$ cat config.mk
export PLATFORM = asap7
export DESIGN_NAME = pio_pattern_sequencer_flat
export DESIGN_NICKNAME = d
export VERILOG_FILES = /design/src/rtl/pio_pattern_sequencer_if.sv /design/src/rtl/pio_pattern_sequencer.sv /design/src/flat_wrapper.sv
export SDC_FILE = /design/constraint.sdc
export NUM_CORES = 1
export LEC_CHECK = 0
export ABC_AREA = 1
export BUFFER_PORTS_ARGS = -buffer_cell BUFx2_ASAP7_75t_R
export CAP_MARGIN = 15
export CORE_UTILIZATION = 42
export CORNER = TC
export DETAILED_ROUTE_END_ITERATION = 10
export SLEW_MARGIN = 30
export SYNTH_ARGS = -nofsm -noshare
export SYNTH_HDL_FRONTEND = slang
export SYNTH_SLANG_ARGS = --single-unit
export TNS_END_PERCENT = 10
$ cat constraint.sdc
# times in ps, capacitances in fF
create_clock -name clk -period 826 [get_ports clk]
set_input_delay 82.6 -clock clk [delete_from_list [all_inputs] [get_ports clk]]
set_output_delay 82.6 -clock clk [all_outputs]
set_load 2 [all_outputs]
$ cat src/rtl/pio_pattern_sequencer_if.sv
// Avalon-MM slave bus bundle for the pattern sequencer register file.
interface pio_pattern_sequencer_if;
  logic [1:0]  address;
  logic        chipselect;
  logic        write_n;
  logic [31:0] writedata;
  logic [31:0] readdata;

  modport master (output address, chipselect, write_n, writedata, input readdata);
  modport slave  (input address, chipselect, write_n, writedata, output readdata);
endinterface

$ cat src/rtl/pio_pattern_sequencer.sv
// Pattern sequencer: replays queued words on out_port, each for HOLD+1 cycles,
// back-to-back, under Avalon-MM register control.
module pio_pattern_sequencer #(
  parameter int DATA_WIDTH = 17,
  parameter int FIFO_DEPTH = 8,
  parameter int HOLD_WIDTH = 16
) (
  input  logic                    clk,
  input  logic                    reset_n,
  pio_pattern_sequencer_if.slave  bus,
  output logic [DATA_WIDTH-1:0]   out_port,
  output logic                    irq
);
  // state | meaning
  // IDLE  | nothing being timed; waits for run=1 and a queued word
  // SHOW  | word on out_port, hold counter running down to 0

  localparam int AW = $clog2(FIFO_DEPTH);
  localparam int LW = AW + 1;
  localparam logic [LW-1:0] DEPTH_L = LW'(FIFO_DEPTH);

  typedef enum logic {IDLE, SHOW} state_t;

  state_t                state_q, state_d;
  logic [HOLD_WIDTH-1:0] cnt_q, cnt_d;
  logic [HOLD_WIDTH-1:0] hold_q, hold_d;
  logic [DATA_WIDTH-1:0] out_q, out_d;
  logic [DATA_WIDTH-1:0] mem_q [FIFO_DEPTH];
  logic [AW-1:0]         wr_ptr_q, wr_ptr_d, rd_ptr_q, rd_ptr_d;
  logic [LW-1:0]         level_q, level_d;
  logic                  run_q, run_d, irq_en_q, irq_en_d;
  logic                  ovf_q, ovf_d, done_q, done_d, irq_q, irq_d;

  logic wr, wr_pat, wr_hold, wr_ctrl, wr_stat, flush;
  logic empty, full, avail, pop, push_ok, done_set;
  logic [31:0] status, rdata;
  logic unused_bits;

  assign wr      = bus.chipselect & ~bus.write_n;
  assign wr_pat  = wr & (bus.address == 2'd0);
  assign wr_hold = wr & (bus.address == 2'd1);
  assign wr_ctrl = wr & (bus.address == 2'd2);
  assign wr_stat = wr & (bus.address == 2'd3);
  assign flush   = wr_ctrl & bus.writedata[2];
  assign unused_bits = ^bus.writedata;

  assign empty = (level_q == '0);
  assign full  = (level_q == DEPTH_L);
  // A flush in this cycle hides the queue from the sequencer
  assign avail = ~empty & ~flush;

  always_comb begin
    state_d  = state_q;
    cnt_d    = cnt_q;
    out_d    = out_q;
    pop      = 1'b0;
    done_set = 1'b0;
    case (state_q)
      IDLE: begin
        if (run_q && avail) begin
          pop     = 1'b1;
          out_d   = mem_q[rd_ptr_q];
          cnt_d   = hold_q;
          state_d = SHOW;
        end
      end
      SHOW: begin
        if (cnt_q != '0) begin
          cnt_d = cnt_q - HOLD_WIDTH'(1);
        end else if (!run_q) begin
          state_d = IDLE;
        end else if (avail) begin
          pop   = 1'b1;
          out_d = mem_q[rd_ptr_q];
          cnt_d = hold_q;
        end else begin
          state_d  = IDLE;
          done_set = 1'b1;
        end
      end
      default: state_d = IDLE;
    endcase
  end

  assign push_ok = wr_pat & (~full | pop);

  always_comb begin
    level_d  = level_q;
    wr_ptr_d = wr_ptr_q;
    rd_ptr_d = rd_ptr_q;
    if (flush) begin
      level_d  = '0;
      wr_ptr_d = '0;
      rd_ptr_d = '0;
    end else begin
      if (push_ok) wr_ptr_d = wr_ptr_q + AW'(1);
      if (pop)     rd_ptr_d = rd_ptr_q + AW'(1);
      if (push_ok && !pop)      level_d = level_q + LW'(1);
      else if (pop && !push_ok) level_d = level_q - LW'(1);
    end
  end

  assign hold_d   = wr_hold ? bus.writedata[HOLD_WIDTH-1:0] : hold_q;
  assign run_d    = wr_ctrl ? bus.writedata[0] : run_q;
  assign irq_en_d = wr_ctrl ? bus.writedata[1] : irq_en_q;
  // Setting events win over a simultaneous write-1-to-clear
  assign ovf_d    = (ovf_q & ~(wr_stat & bus.writedata[16])) | (wr_pat & ~push_ok);
  assign done_d   = (done_q & ~(wr_stat & bus.writedata[17])) | done_set;
  assign irq_d    = irq_en_q & (ovf_q | done_q);

  always_ff @(posedge clk or negedge reset_n) begin
    if (!reset_n) begin
      state_q  <= IDLE;
      cnt_q    <= '0;
      hold_q   <= '0;
      out_q    <= '0;
      wr_ptr_q <= '0;
      rd_ptr_q <= '0;
      level_q  <= '0;
      run_q    <= 1'b0;
      irq_en_q <= 1'b0;
      ovf_q    <= 1'b0;
      done_q   <= 1'b0;
      irq_q    <= 1'b0;
    end else begin
      state_q  <= state_d;
      cnt_q    <= cnt_d;
      hold_q   <= hold_d;
      out_q    <= out_d;
      wr_ptr_q <= wr_ptr_d;
      rd_ptr_q <= rd_ptr_d;
      level_q  <= level_d;
      run_q    <= run_d;
      irq_en_q <= irq_en_d;
      ovf_q    <= ovf_d;
      done_q   <= done_d;
      irq_q    <= irq_d;
    end
  end

  always_ff @(posedge clk) begin
    if (push_ok) mem_q[wr_ptr_q] <= bus.writedata[DATA_WIDTH-1:0];
  end

  always_comb begin
    status         = '0;
    status[LW-1:0] = level_q;
    status[8]      = (state_q == SHOW);
    status[9]      = empty;
    status[10]     = full;
    status[16]     = ovf_q;
    status[17]     = done_q;
    rdata          = '0;
    case (bus.address)
      2'd0:    rdata[DATA_WIDTH-1:0] = out_q;
      2'd1:    rdata[HOLD_WIDTH-1:0] = hold_q;
      2'd2:    rdata[1:0] = {irq_en_q, run_q};
      default: rdata = status;
    endcase
  end

  assign bus.readdata = rdata;
  assign out_port     = out_q;
  assign irq          = irq_q;
endmodule

$ cat src/flat_wrapper.sv
// flat-port wrapper written by rule: the top's interface ports become plain ports
module pio_pattern_sequencer_flat 
#(
  parameter int DATA_WIDTH = 17,
  parameter int FIFO_DEPTH = 8,
  parameter int HOLD_WIDTH = 16
)
  (clk, reset_n, out_port, irq, bus_address, bus_chipselect, bus_write_n, bus_writedata, bus_readdata);
  pio_pattern_sequencer_if bus_i ();
  input  logic clk;
  input  logic reset_n;
  output logic [DATA_WIDTH-1:0] out_port;
  output logic irq;
  input wire logic [$bits(bus_i.address)-1:0] bus_address;
  input wire logic [$bits(bus_i.chipselect)-1:0] bus_chipselect;
  input wire logic [$bits(bus_i.write_n)-1:0] bus_write_n;
  input wire logic [$bits(bus_i.writedata)-1:0] bus_writedata;
  output wire logic [$bits(bus_i.readdata)-1:0] bus_readdata;
  assign bus_i.address = bus_address;
  assign bus_i.chipselect = bus_chipselect;
  assign bus_i.write_n = bus_write_n;
  assign bus_i.writedata = bus_writedata;
  assign bus_readdata = bus_i.readdata;
  pio_pattern_sequencer #(.DATA_WIDTH(DATA_WIDTH), .FIFO_DEPTH(FIFO_DEPTH), .HOLD_WIDTH(HOLD_WIDTH)) u_core (.clk(clk), .reset_n(reset_n), .bus(bus_i), .out_port(out_port), .irq(irq));
endmodule
# ---- After elaboration in Yosys (flattened, before gate mapping)
# Memory sizes are Yosys's and may differ from the RTL's.
# Index checks and enable logic that the tools add are counted.
dict set report word_totals {
  ram_bits 136
  register_bits 65
  word_cells 103
  n_memories 1
  inputBits 38
}
# memory words word_bits read_ports rd_ports_with_merged_regs write_ports line_no
set memory_table {}
lappend memory_table {u_core.mem_q 8 17 1 0 1 pio_pattern_sequencer.sv:28} ;# logic [DATA_WIDTH-1:0] mem_q [FIFO_DEPTH];
dict set report op_classes {
  reduce_logical 15
  bitwise_logic 26
  muxes 34
  n_addsub 5
  n_eq_ne 10
}
# operator n
set op_table {}
lappend op_table {{$mux 17} 4}
lappend op_table {{$mux 16} 4}
lappend op_table {{$pmux 14 s3} 1}
lappend op_table {{$pmux 17 s2} 1}
lappend op_table {{$pmux 16 s2} 1}
lappend op_table {{$reduce_bool 16->1} 1}
lappend op_table {{$sub 16x1->16 const B} 1}
lappend op_table {{$and 1x1->1} 14}
lappend op_table {{$mux 1} 12}
lappend op_table {{$mux 3} 4}
lappend op_table {{$mux 4} 3}
lappend op_table {{$not 1->1} 8}
lappend op_table {{$add 3x1->3 const B} 2}
lappend op_table {{$ne 2x2->1 const B} 3}
lappend op_table {{$ne 3x3->1 const B} 2}
lappend op_table {{$pmux 1 s2} 3}
lappend op_table {{$pmux 2 s3} 1}
lappend op_table {{$add 4x1->4 const B} 1}
lappend op_table {{$eq 2x2->1 const B} 2}
lappend op_table {{$eq 4x4->1 const B} 1}
lappend op_table {{$logic_not 4->1} 1}
lappend op_table {{$or 1x1->1} 4}
lappend op_table {{$reduce_and 4->1} 1}
lappend op_table {{$reduce_bool 2->1} 2}
lappend op_table {{other kinds (10)} 13}

# ---- Longest topological paths before layout
# Gate-level depths: netlist of run 1.
dict set report logic_depth {
  depth_word 17
  ltp_mapped 13
  depth_no_buf 12
}

# ---- Worst setup path before layout of run 1
# No wires, ideal clock.
dict set report synth_timing {
  path_type {register -> register}
  startpoint {register u_core.cnt_q[2]}
  endpoint {memory u_core.mem_q[7][10]}
  setup_slack_ps 439.5
  path_stages_with_launch 13
  arrival_time_ps 368.7
  t_required_ps 808.2
  path_cell_list {DFFASRHQNx1 -> NAND2x2 -> NOR2x2 -> NAND2x2 -> OAI21x1 -> NAND2x2 -> AO21x2 -> NOR2x2 -> NAND2x2 -> NOR2x2 -> BUFx4f -> NOR2x1 -> AO21x2}
}
dict set report synth_between {
  elab_chain_len 7
}
# item line_no
set synth_rtl {}
lappend synth_rtl {{start: declaration} pio_pattern_sequencer.sv:25} ;# logic [HOLD_WIDTH-1:0] cnt_q, cnt_d;
lappend synth_rtl {{start signal: assignment} pio_pattern_sequencer.sv:127} ;# cnt_q <= cnt_d;
lappend synth_rtl {{$reduce_bool 16->1} pio_pattern_sequencer.sv:68} ;# if (cnt_q != '0) begin
lappend synth_rtl {{$mux 1} pio_pattern_sequencer.sv:68}
lappend synth_rtl {{$pmux 1 s2} pio_pattern_sequencer.sv:58} ;# case (state_q)
lappend synth_rtl {{$or 1x1->1} pio_pattern_sequencer.sv:85} ;# assign push_ok = wr_pat & (~full | pop);
lappend synth_rtl {{$and 1x1->1} pio_pattern_sequencer.sv:85}
lappend synth_rtl {{$mux 1} pio_pattern_sequencer.sv:142} ;# if (push_ok) mem_q[wr_ptr_q] <= bus.writedata[DATA_WIDTH-1:0];
lappend synth_rtl {{$mux 1 (implied by the code)} pio_pattern_sequencer.sv:142}
lappend synth_rtl {{end: declaration} pio_pattern_sequencer.sv:28}
# Every way passes these cells.

# ---- Worst setup path after layout of run 1
dict set report layout_timing {
  startpoint {register u_core.level_q[0]}
  endpoint {memory u_core.mem_q[6][11]}
}
dict set report layout_between {
  elab_chain_len 11
  word_cells_on_any_way 15
}
# item line_no
set layout_rtl {}
lappend layout_rtl {{start: declaration} pio_pattern_sequencer.sv:30} ;# logic [LW-1:0] level_q, level_d;
lappend layout_rtl {{start signal: assignment} pio_pattern_sequencer.sv:132} ;# level_q <= level_d;
lappend layout_rtl {{$logic_not 4->1} pio_pattern_sequencer.sv:47} ;# assign empty = (level_q == '0);
lappend layout_rtl {{$not 1->1} pio_pattern_sequencer.sv:50} ;# assign avail = ~empty & ~flush;
lappend layout_rtl {{$and 1x1->1} pio_pattern_sequencer.sv:50}
lappend layout_rtl {{$mux 1} pio_pattern_sequencer.sv:72} ;# end else if (avail) begin
lappend layout_rtl {{$mux 1} pio_pattern_sequencer.sv:70} ;# end else if (!run_q) begin
lappend layout_rtl {{$mux 1} pio_pattern_sequencer.sv:68}
lappend layout_rtl {{$pmux 1 s2} pio_pattern_sequencer.sv:58}
lappend layout_rtl {{$or 1x1->1 *} pio_pattern_sequencer.sv:85}
lappend layout_rtl {{$and 1x1->1 *} pio_pattern_sequencer.sv:85}
lappend layout_rtl {{$mux 1 *} pio_pattern_sequencer.sv:142}
lappend layout_rtl {{$mux 1 (implied by the code) *} pio_pattern_sequencer.sv:142}
# Mark *: on every way between the ends. The rest lies on a longest branch, timed or not.

==> results.rst, run 1 <==
.. list-table::
   :header-rows: 1

   * - Metric
     - Value
   * - Worst-path maximum fanout
     - 26
   * - Post-synthesis instance total
     - 1042
   * - Number of different library cells in the post-synthesis netlist
     - 35
   * - Starting DRT DRC Count
     - 229
   * - Minimum clock period after layout
     - 459 ps
   * - Final setup violation count
     - 0
   * - Top-level I/O count
     - 88
   * - Half-perimeter wire length after detailed placement
     - 1810 um
   * - Worst hold path startpoint
     - bus_writedata[17]
   * - Share of the synthesized area in compound gates (AO/OA/AOI/OAI)
     - 25.1%
   * - Post-placement setup slack
     - 356 ps
   * - Share of cells above drive strength 1
     - a little under a fifth
   * - Via count of the first global-routing pass
     - 8096
   * - Crit path required time
     - 916 ps
   * - Post-synthesis sequential area ratio
     - 46.3%
   * - Vertical extent of the die
     - 20.2 um
   * - Register bit total from synthesis
     - 201
   * - Number of non-filler instances in the completed layout
     - between 1k and 1.5k
   * - Post-synthesis cell type with the largest combined area
     - DFFHQNx1_ASAP7_75t_R
   * - ANT nets after route
     - 0
   * - Largest family of logic cells by synthesized area
     - compound AO/OA/AOI/OAI gates
   * - Clock share of power
     - 19.8%
   * - Maximum number of pins on one net before global-route repair
     - 71
   * - # clock sinks
     - about 200
   * - Worst VDD drop
     - 1.98 mV
   * - Worst min-delay path class
     - primary input to register
   * - Root Buffer
     - BUFx4_ASAP7_75t_R
   * - Critical Path End Type
     - register
   * - Most used cell along the critical path
     - NOR2x2_ASAP7_75t_R
   * - Share of the synthesized area in the top cell type
     - 28.6%
   * - Share of total power in combinational logic
     - 32.7%
   * - Cells resized by post-CTS repair
     - 0
   * - Number of vias per cell
     - a little over 7
   * - Clock tree skew after final layout
     - 8.42 ps
   * - Fin Hold WS
     - ~11 ps
   * - Result of the run
     - finished clean
   * - Number of remaining DRC errors
     - 0
   * - Reg power frac
     - a little under half
   * - Startpoint of the worst setup timing path
     - u_core.level_q[0]
   * - Switching power share of the total
     - 30.4%
   * - Floorplan core area
     - 328 um^2
   * - Overall fraction of global-route tracks in use
     - 8.37%
   * - List of cells traversed by the critical path
     - AND2x2 > NAND2x1 > OAI21x1 > NOR2x2 > NAND2x2 > AO21x2 > NOR2x2 > AND3x1 > BUFx3 > NOR2x1 > AO21x1
   * - Number of clock buffers inserted by TritonCTS
     - 25
   * - Final Max Tran Viols
     - 0
   * - Setup repair after global routing missed its margin
     - false
   * - Mapped Area
     - 139 um^2
   * - Internal power consumption
     - approximately 0.82 mW
   * - Total overflow reported by the global router
     - 0
   * - Relative area change from synthesis to final layout
     - 8.64%
   * - Number of cells on the critical path
     - 11
   * - Max-cap viol count
     - 0
   * - Source-to-sink clock delay at the later pin of the worst-skew pair
     - 99 ps
   * - Launching element type of the critical path
     - register
   * - NetSw
     - 0.359 mW
   * - IO Port Bufs
     - 59
   * - Final worst slack
     - 367 ps
   * - CP delay by family, top
     - simple AND/OR/NAND/NOR gates
   * - Sum of routed wire length over all layers
     - ~2900 um
   * - Tightest slew margin relative to the limit
     - 40.1%
   * - Clock transition at the register clock pins on the worst setup and hold paths after CTS
     - between 15 and 20 ps
   * - Timing-limited maximum frequency
     - approximately 2.2 GHz
   * - Count of inserted antenna diode cells
     - 0
   * - Placer's final routability congestion estimate
     - 0.554
   * - Worst path max stage delay
     - 91 ps
   * - Synthesized-area fraction occupied by and/or/nand/nor cells
     - about 20%
   * - Overall power
     - 1.18 mW
   * - Pwr per Cell Area
     - 7840 nW/um^2
   * - WP buf/inv
     - 1
   * - Worst reg2reg setup slack
     - 367 ps
   * - Min-Delay Path Depth
     - 3
   * - Worst-margin pin slew
     - 192 ps
   * - Count of endpoints failing hold in the final timing report
     - 0
   * - Adder-cell share of the synthesized area
     - 0.0945%
   * - H-tree level count
     - 1
   * - Start of the worst register-to-register path
     - u_core.level_q[0]
   * - Critical path arrival
     - between 500 and 600 ps
   * - Clk buf depth
     - 3
   * - Lkg Pwr
     - 112 nW
   * - Depth of the worst register-to-register path
     - 11
   * - Setup TNS Final
     - 0 ps
   * - Initial cell density of the core
     - a little over two fifths
   * - Warnings, synthesis
     - 1
   * - Global-route wire length before repair
     - roughly 4400 um
   * - Top area cells in the synthesized netlist
     - DFFHQNx1_ASAP7_75t_R (29%), DFFASRHQNx1_ASAP7_75t_R (18%), AO21x1_ASAP7_75t_R (15%), NOR2x1_ASAP7_75t_R (12%), BUFx2_ASAP7_75t_R (3.7%)
   * - Horiz. Die Dim
     - 20.2 um
   * - Cell count after placement
     - 1230
   * - Total iterations of the first detailed-routing run
     - 3
   * - Die area
     - 407 um^2
   * - Class of the most critical setup path
     - register to register
   * - Fraction of synthesized cell area in xor and xnor cells
     - less than 1%
   * - Number of vias in the routed layout
     - 9134
   * - Post-DR wirelength/cell
     - about 2.3 um
   * - Synthesized area per cell
     - 0.133 um^2
   * - Total number of nets in the final design
     - 1164
   * - Period Utilization, post-route
     - 55.6%
   * - Number of core rows
     - 67
   * - Critical-path top delay cell
     - DFFASRHQNx1_ASAP7_75t_R
   * - CTS tree
     - built
[state kept, by name (all words and copies together), names as in the netlist, 3 cells and up]
register         flops
u_core.mem_q       136
u_core.level_q       4
u_core.hold_q       16
u_core.wr_ptr_q      3
u_core.out_port     17
u_core.rd_ptr_q      3
u_core.cnt_q        16
[final timing paths]
path,endpoint
max in group asynchronous,u_core.cnt_q[12]
min in group asynchronous,u_core.level_q[2]
worst max register to register,u_core.mem_q[6][11]
worst min register to register,u_core.irq
worst max-delay path,u_core.mem_q[6][11]
worst min-delay path,u_core.done_q
[repair_timing]
action | CTS | global route
hold buffers | 0 | 1
setup buffers | 0 | 0
setup endpoints to repair | 0 | 0
hold endpoints to repair | 0 | 10
[kinds of logic after synthesis]
group,count (synthesis)
compound gates,358
xor+xnor,5
fa+ha+maj,1
buf+inv,172
flops,201
other cells,2
simple gates,303
[cell type report]
type | instances | area, um^2
fill | 1687 | 177
sequential | 201 | 64.3
multi-input combinational | 667 | 63.3
timing repair buffer | 77 | 6.50
clock buffer | 41 | 5.76
tap | 134 | 3.91
tie | 79 | 3.46
inverter | 75 | 3.28
clock inverter | 5 | 0.408
[power by group through the flow]
stage,clock [mW],combinational (mW),sequential [mW]
finish,0.234,0.387,0.562
global route,0.247,0.407,0.569
CTS,0.238,0.386,0.563
detailed placement,0,0.384,0.570
global placement,0,0.380,0.571
floorplan,0,0.346,0.559
[metal layers]
| layer | vias up | global-route usage [%] | part of all wire (%) | wire length [um] |
|---|---|---|---|---|
| M7 | - | 0 | 0 | 0 |
| M6 | 0 | 0 | 0 | 0 |
| M5 | 0 | 1.29 | 2.1 | 59 |
| M4 | 55 | 2.03 | 8.5 | 244 |
| M3 | 410 | 15.7 | 45 | 1300 |
| M2 | 5090 | 21.9 | 44 | 1280 |
| M1 | 3579 | - | - | - |
[stage by stage]
stage | instance area [um^2] | util [%]
after floorplan | 142 | -
after global placement | 144 | 43.7
after detailed placement | 144 | 43.9
after CTS | 150 | 45.8
after global routing | 151 | 46.0
final | 151 | 46.0
[synthesized netlist by cell type, drive strengths merged]
library cell,instances
AND2,13
AND3,10
AO21,255
AO22,14
AO221,10
AO32,21
AOI21,4
AOI211,1
AOI22,3
BUF,97
DFFASRHQN,65
DFFHQN,136
INV,75
MAJ,1
NAND2,31
NAND3,2
NOR2,202
NOR3,1
OA21,23
OA211,19
OA22,2
OAI21,6
OR3,41
OR4,2
OR5,1
TIEHI,1
TIELO,1
XNOR2,1
XOR2,4
[worst register-to-register path, stage by stage (launching register included)]
cell                     delay [ps]
DFFASRHQNx1_ASAP7_75t_R          91
AND2x2_ASAP7_75t_R               44
NAND2x1_ASAP7_75t_R              18
OAI21x1_ASAP7_75t_R              20
NOR2x2_ASAP7_75t_R               24
NAND2x2_ASAP7_75t_R              15
AO21x2_ASAP7_75t_R               37
NOR2x2_ASAP7_75t_R               20
AND3x1_ASAP7_75t_R               61
BUFx3_ASAP7_75t_R                65
NOR2x1_ASAP7_75t_R               33
AO21x1_ASAP7_75t_R               25
[cell usage in the layout, fill, tap and decap left out, types with 5 or more instances in the layout]
| cell type | n |
|---|---|
| INVx1_ASAP7_75t_R | 75 |
| DFFHQNx1_ASAP7_75t_R | 136 |
| BUFx4f_ASAP7_75t_R | 10 |
| NOR2x1_ASAP7_75t_R | 196 |
| AO32x1_ASAP7_75t_R | 21 |
| AO21x2_ASAP7_75t_R | 17 |
| TIEHIx1_ASAP7_75t_R | 65 |
| OA21x2_ASAP7_75t_R | 23 |
| AND2x2_ASAP7_75t_R | 13 |
| OAI21x1_ASAP7_75t_R | 6 |
| BUFx3_ASAP7_75t_R | 12 |
| OA211x2_ASAP7_75t_R | 19 |
| TIELOx1_ASAP7_75t_R | 14 |
| AO221x1_ASAP7_75t_R | 10 |
| BUFx2_ASAP7_75t_R | 66 |
| AND3x1_ASAP7_75t_R | 10 |
| NOR2x2_ASAP7_75t_R | 6 |
| NAND2x1_ASAP7_75t_R | 26 |
| NAND2x2_ASAP7_75t_R | 5 |
| AO22x1_ASAP7_75t_R | 14 |
| AO21x1_ASAP7_75t_R | 238 |
| OR3x1_ASAP7_75t_R | 41 |
| DFFASRHQNx1_ASAP7_75t_R | 65 |
| BUFx8_ASAP7_75t_R | 22 |
Note: power is estimated with default switching activity, not from simulation.
==> run 2: changes to the inputs <==
==> constraint.sdc (replaced) <==
# times in ps, capacitances in fF
create_clock -name clk -period 440 [get_ports clk]
set_input_delay 44 -clock clk [delete_from_list [all_inputs] [get_ports clk]]
set_output_delay 44 -clock clk [all_outputs]
set_load 2 [all_outputs]
==> run 2 against run 1 <==
Compared with the run above: first-iteration DRC count grew 4.8%; global-route usage up 0.065 points; die area stayed put; fmax increased by 14%; non-clock buffer count increased by 61; clock-buffer cell count shrank 1; sequential share of layout area decreased by 1.3 points; via count grew 3.7%; total power grew 88%; highest routed layer unchanged; cell count grew 4.6%; largest power group unchanged; critical path type unchanged; worst setup slack worse by 330 ps; flip-flop and latch count unchanged.
==> results.rst, run 2 (same netlist as run 1, synthesis figures left out) <==
.. list-table::
   :header-rows: 1

   * - Metric
     - Value
   * - Minimum clock period after layout
     - 404 ps
   * - Total overflow reported by the global router
     - 0
   * - Setup TNS Final
     - 0 ps
   * - Horiz. Die Dim
     - 20.2 um
   * - Clk buf depth
     - 3
   * - Worst path max stage delay
     - 74 ps
   * - Pwr per Cell Area
     - 14300 nW/um^2
   * - Fin Hold WS
     - about 3.3 ps
   * - List of cells traversed by the critical path
     - NAND2x2 > NOR2x2 > NAND2x2 > OAI21x1 > NAND2x2 > AO21x2 > NOR2x2 > NAND2x2 > NOR2x2 > BUFx6f > NOR2x1 > AO21x2
   * - Reg power frac
     - 47.2%
   * - Result of the run
     - finished clean
   * - Worst VDD drop
     - 3.37 mV
   * - Period Utilization, post-route
     - 91.8%
   * - Overall fraction of global-route tracks in use
     - under 10%
   * - Number of vias in the routed layout
     - between 9k and 10k
   * - Clock transition at the register clock pins on the worst setup and hold paths after CTS
     - 15 ps
   * - Highest-count cells in the layout ignoring fill and taps
     - AO21x1_ASAP7_75t_R (238), NOR2x1_ASAP7_75t_R (196), DFFHQNx1_ASAP7_75t_R (136)
   * - Vertical extent of the die
     - 20.2 um
   * - Cell count after placement
     - 1241
   * - CP delay by family, top
     - simple AND/OR/NAND/NOR gates
   * - Number of non-filler instances in the completed layout
     - about 1.3k
   * - Depth of the worst register-to-register path
     - 12
   * - Sum of routed wire length over all layers
     - just under 3000 um
   * - Final Max Tran Viols
     - 0
   * - Timing-limited maximum frequency
     - 2.48 GHz
   * - Number of vias per cell
     - 7.08
   * - Starting DRT DRC Count
     - 240
   * - Root Buffer
     - BUFx4_ASAP7_75t_R
   * - Max-cap viol count
     - 0
   * - Relative area change from synthesis to final layout
     - 12.1%
   * - Placer's final routability congestion estimate
     - 0.567
   * - Number of clock buffers inserted by TritonCTS
     - 26
   * - Cells resized by post-CTS repair
     - 0
   * - Critical-path top delay cell
     - DFFASRHQNx1_ASAP7_75t_R
   * - Finished Core Util
     - 47.4%
   * - Die area
     - 407 um^2
   * - Critical path arrival
     - 484 ps
   * - Via count of the first global-routing pass
     - 8460
   * - Maximum number of pins on one net before global-route repair
     - 66
   * - Launching element type of the critical path
     - register
   * - Total number of nets in the final design
     - 1226
   * - Most common cell after layout, fill and taps aside
     - AO21x1_ASAP7_75t_R
   * - H-tree level count
     - 1
   * - Floorplan core area
     - between 300 and 400 um^2
   * - Number of core rows
     - 67
   * - Share of cells above drive strength 1
     - 22.5%
   * - WP buf/inv
     - 1
   * - Worst min-delay path class
     - primary input to register
   * - Min-Delay Path Depth
     - 3
   * - Global-route wire length before repair
     - 4460 um
   * - Number of remaining DRC errors
     - 0
   * - Half-perimeter wire length after detailed placement
     - 1880 um
   * - Class of the most critical setup path
     - register to register
   * - Share of total power in combinational logic
     - 33.3%
   * - IO Port Bufs
     - 59
   * - Tightest slew margin relative to the limit
     - 52.6%
   * - Worst-path maximum fanout
     - 28
   * - Source-to-sink clock delay at the later pin of the worst-skew pair
     - 98 ps
   * - Final setup violation count
     - 0
   * - Count of endpoints failing hold in the final timing report
     - 0
   * - Initial cell density of the core
     - 42.3%
   * - Clock tree skew after final layout
     - roughly 8.5 ps
   * - # clock sinks
     - 201
   * - Worst-margin pin slew
     - 152 ps
   * - Number of cells on the critical path
     - 12
   * - NetSw
     - roughly 0.67 mW
   * - Most used cell along the critical path
     - NAND2x2_ASAP7_75t_R
   * - Setup repair after global routing missed its margin
     - false
   * - Register containing the most flip-flops in the final layout
     - u_core.mem_q
   * - Switching power share of the total
     - between 30% and 40%
   * - Lkg Pwr
     - 119 nW
   * - Worst reg2reg setup slack
     - roughly 36 ps
   * - Internal power consumption
     - 1.56 mW
   * - ANT nets after route
     - 0
   * - Max reg flops
     - 136
   * - Clock share of power
     - 19.4%
   * - Post-DR wirelength/cell
     - ~2.2 um
   * - Top-level I/O count
     - 88
   * - Crit path required time
     - 520 ps
   * - Critical Path End Type
     - register
   * - Total iterations of the first detailed-routing run
     - 3
   * - CTS tree
     - built
   * - Count of inserted antenna diode cells
     - 0
run 2: cell types whose count changed in the layout (fill, tap and decap cells not counted), sizes merged:
cell,before,now
BUF,118,178
INV,80,79
run 2: per-stage QoR:
stage          total power [mW]  setup WS [ps]  instance area (um^2)
2_1_floorplan              1.70           53.5                   142
3_3_place_gp               1.79           47.6                   145
3_5_place_dp               1.80           44.5                   145
4_1_cts                    2.23           45.4                   155
5_1_grt                    2.30           24.6                   156
6_report                   2.23           36.3                   156
run 2: area by class of cell:
type,count,area [um^2]
multi-input cells,667,63.3
flip-flops and latches,201,64.3
fillers,1753,173
repair buffers,138,11.5
clock inverters,4,0.262
tie cells,79,3.46
clock buffers,40,5.72
well taps,134,3.91
inverters,75,3.28
run 2: path summary, 6_finish.rpt:
path                                   from             endpoint
min                        bus_writedata[2]   u_core.mem_q[1][2]
max in group asynchronous           reset_n      u_core.cnt_q[0]
max                         u_core.cnt_q[2]  u_core.mem_q[7][13]
max reg2reg                 u_core.cnt_q[2]  u_core.mem_q[7][13]
min reg2reg                    u_core.ovf_q           u_core.irq
min in group asynchronous           reset_n    u_core.level_q[2]
run 2: repair_timing:
action | CTS | global route
endpoints found under the hold margin | 176 | 48
hold buffers | 44 | 7
setup buffers | 0 | 0
endpoints found under the setup margin | 0 | 0
run 2: worst min-delay path, stage by stage:
cell	delay, ps
BUFx2_ASAP7_75t_R	15
BUFx2_ASAP7_75t_R	28
AO21x1_ASAP7_75t_R	26
run 2: per-layer routing:
metal	wire, um	vias to the layer above	GRT usage (%)	share of wire [%]
M6	0	0	0	0
M4	251	68	1.84	8.6
M3	1320	451	16.1	46
M5	70	0	1.58	2.4
M1	-	3700	-	-
M7	0	-	0	0
M2	1260	5252	21.7	43
run 2: power groups by stage:
stage	Combinational, mW	Sequential (mW)	Clock, mW
floorplan	0.649	1.05	0
global placement	0.726	1.07	0
detailed placement	0.730	1.07	0
CTS	0.740	1.05	0.438
global route	0.780	1.06	0.457
finish	0.742	1.05	0.433
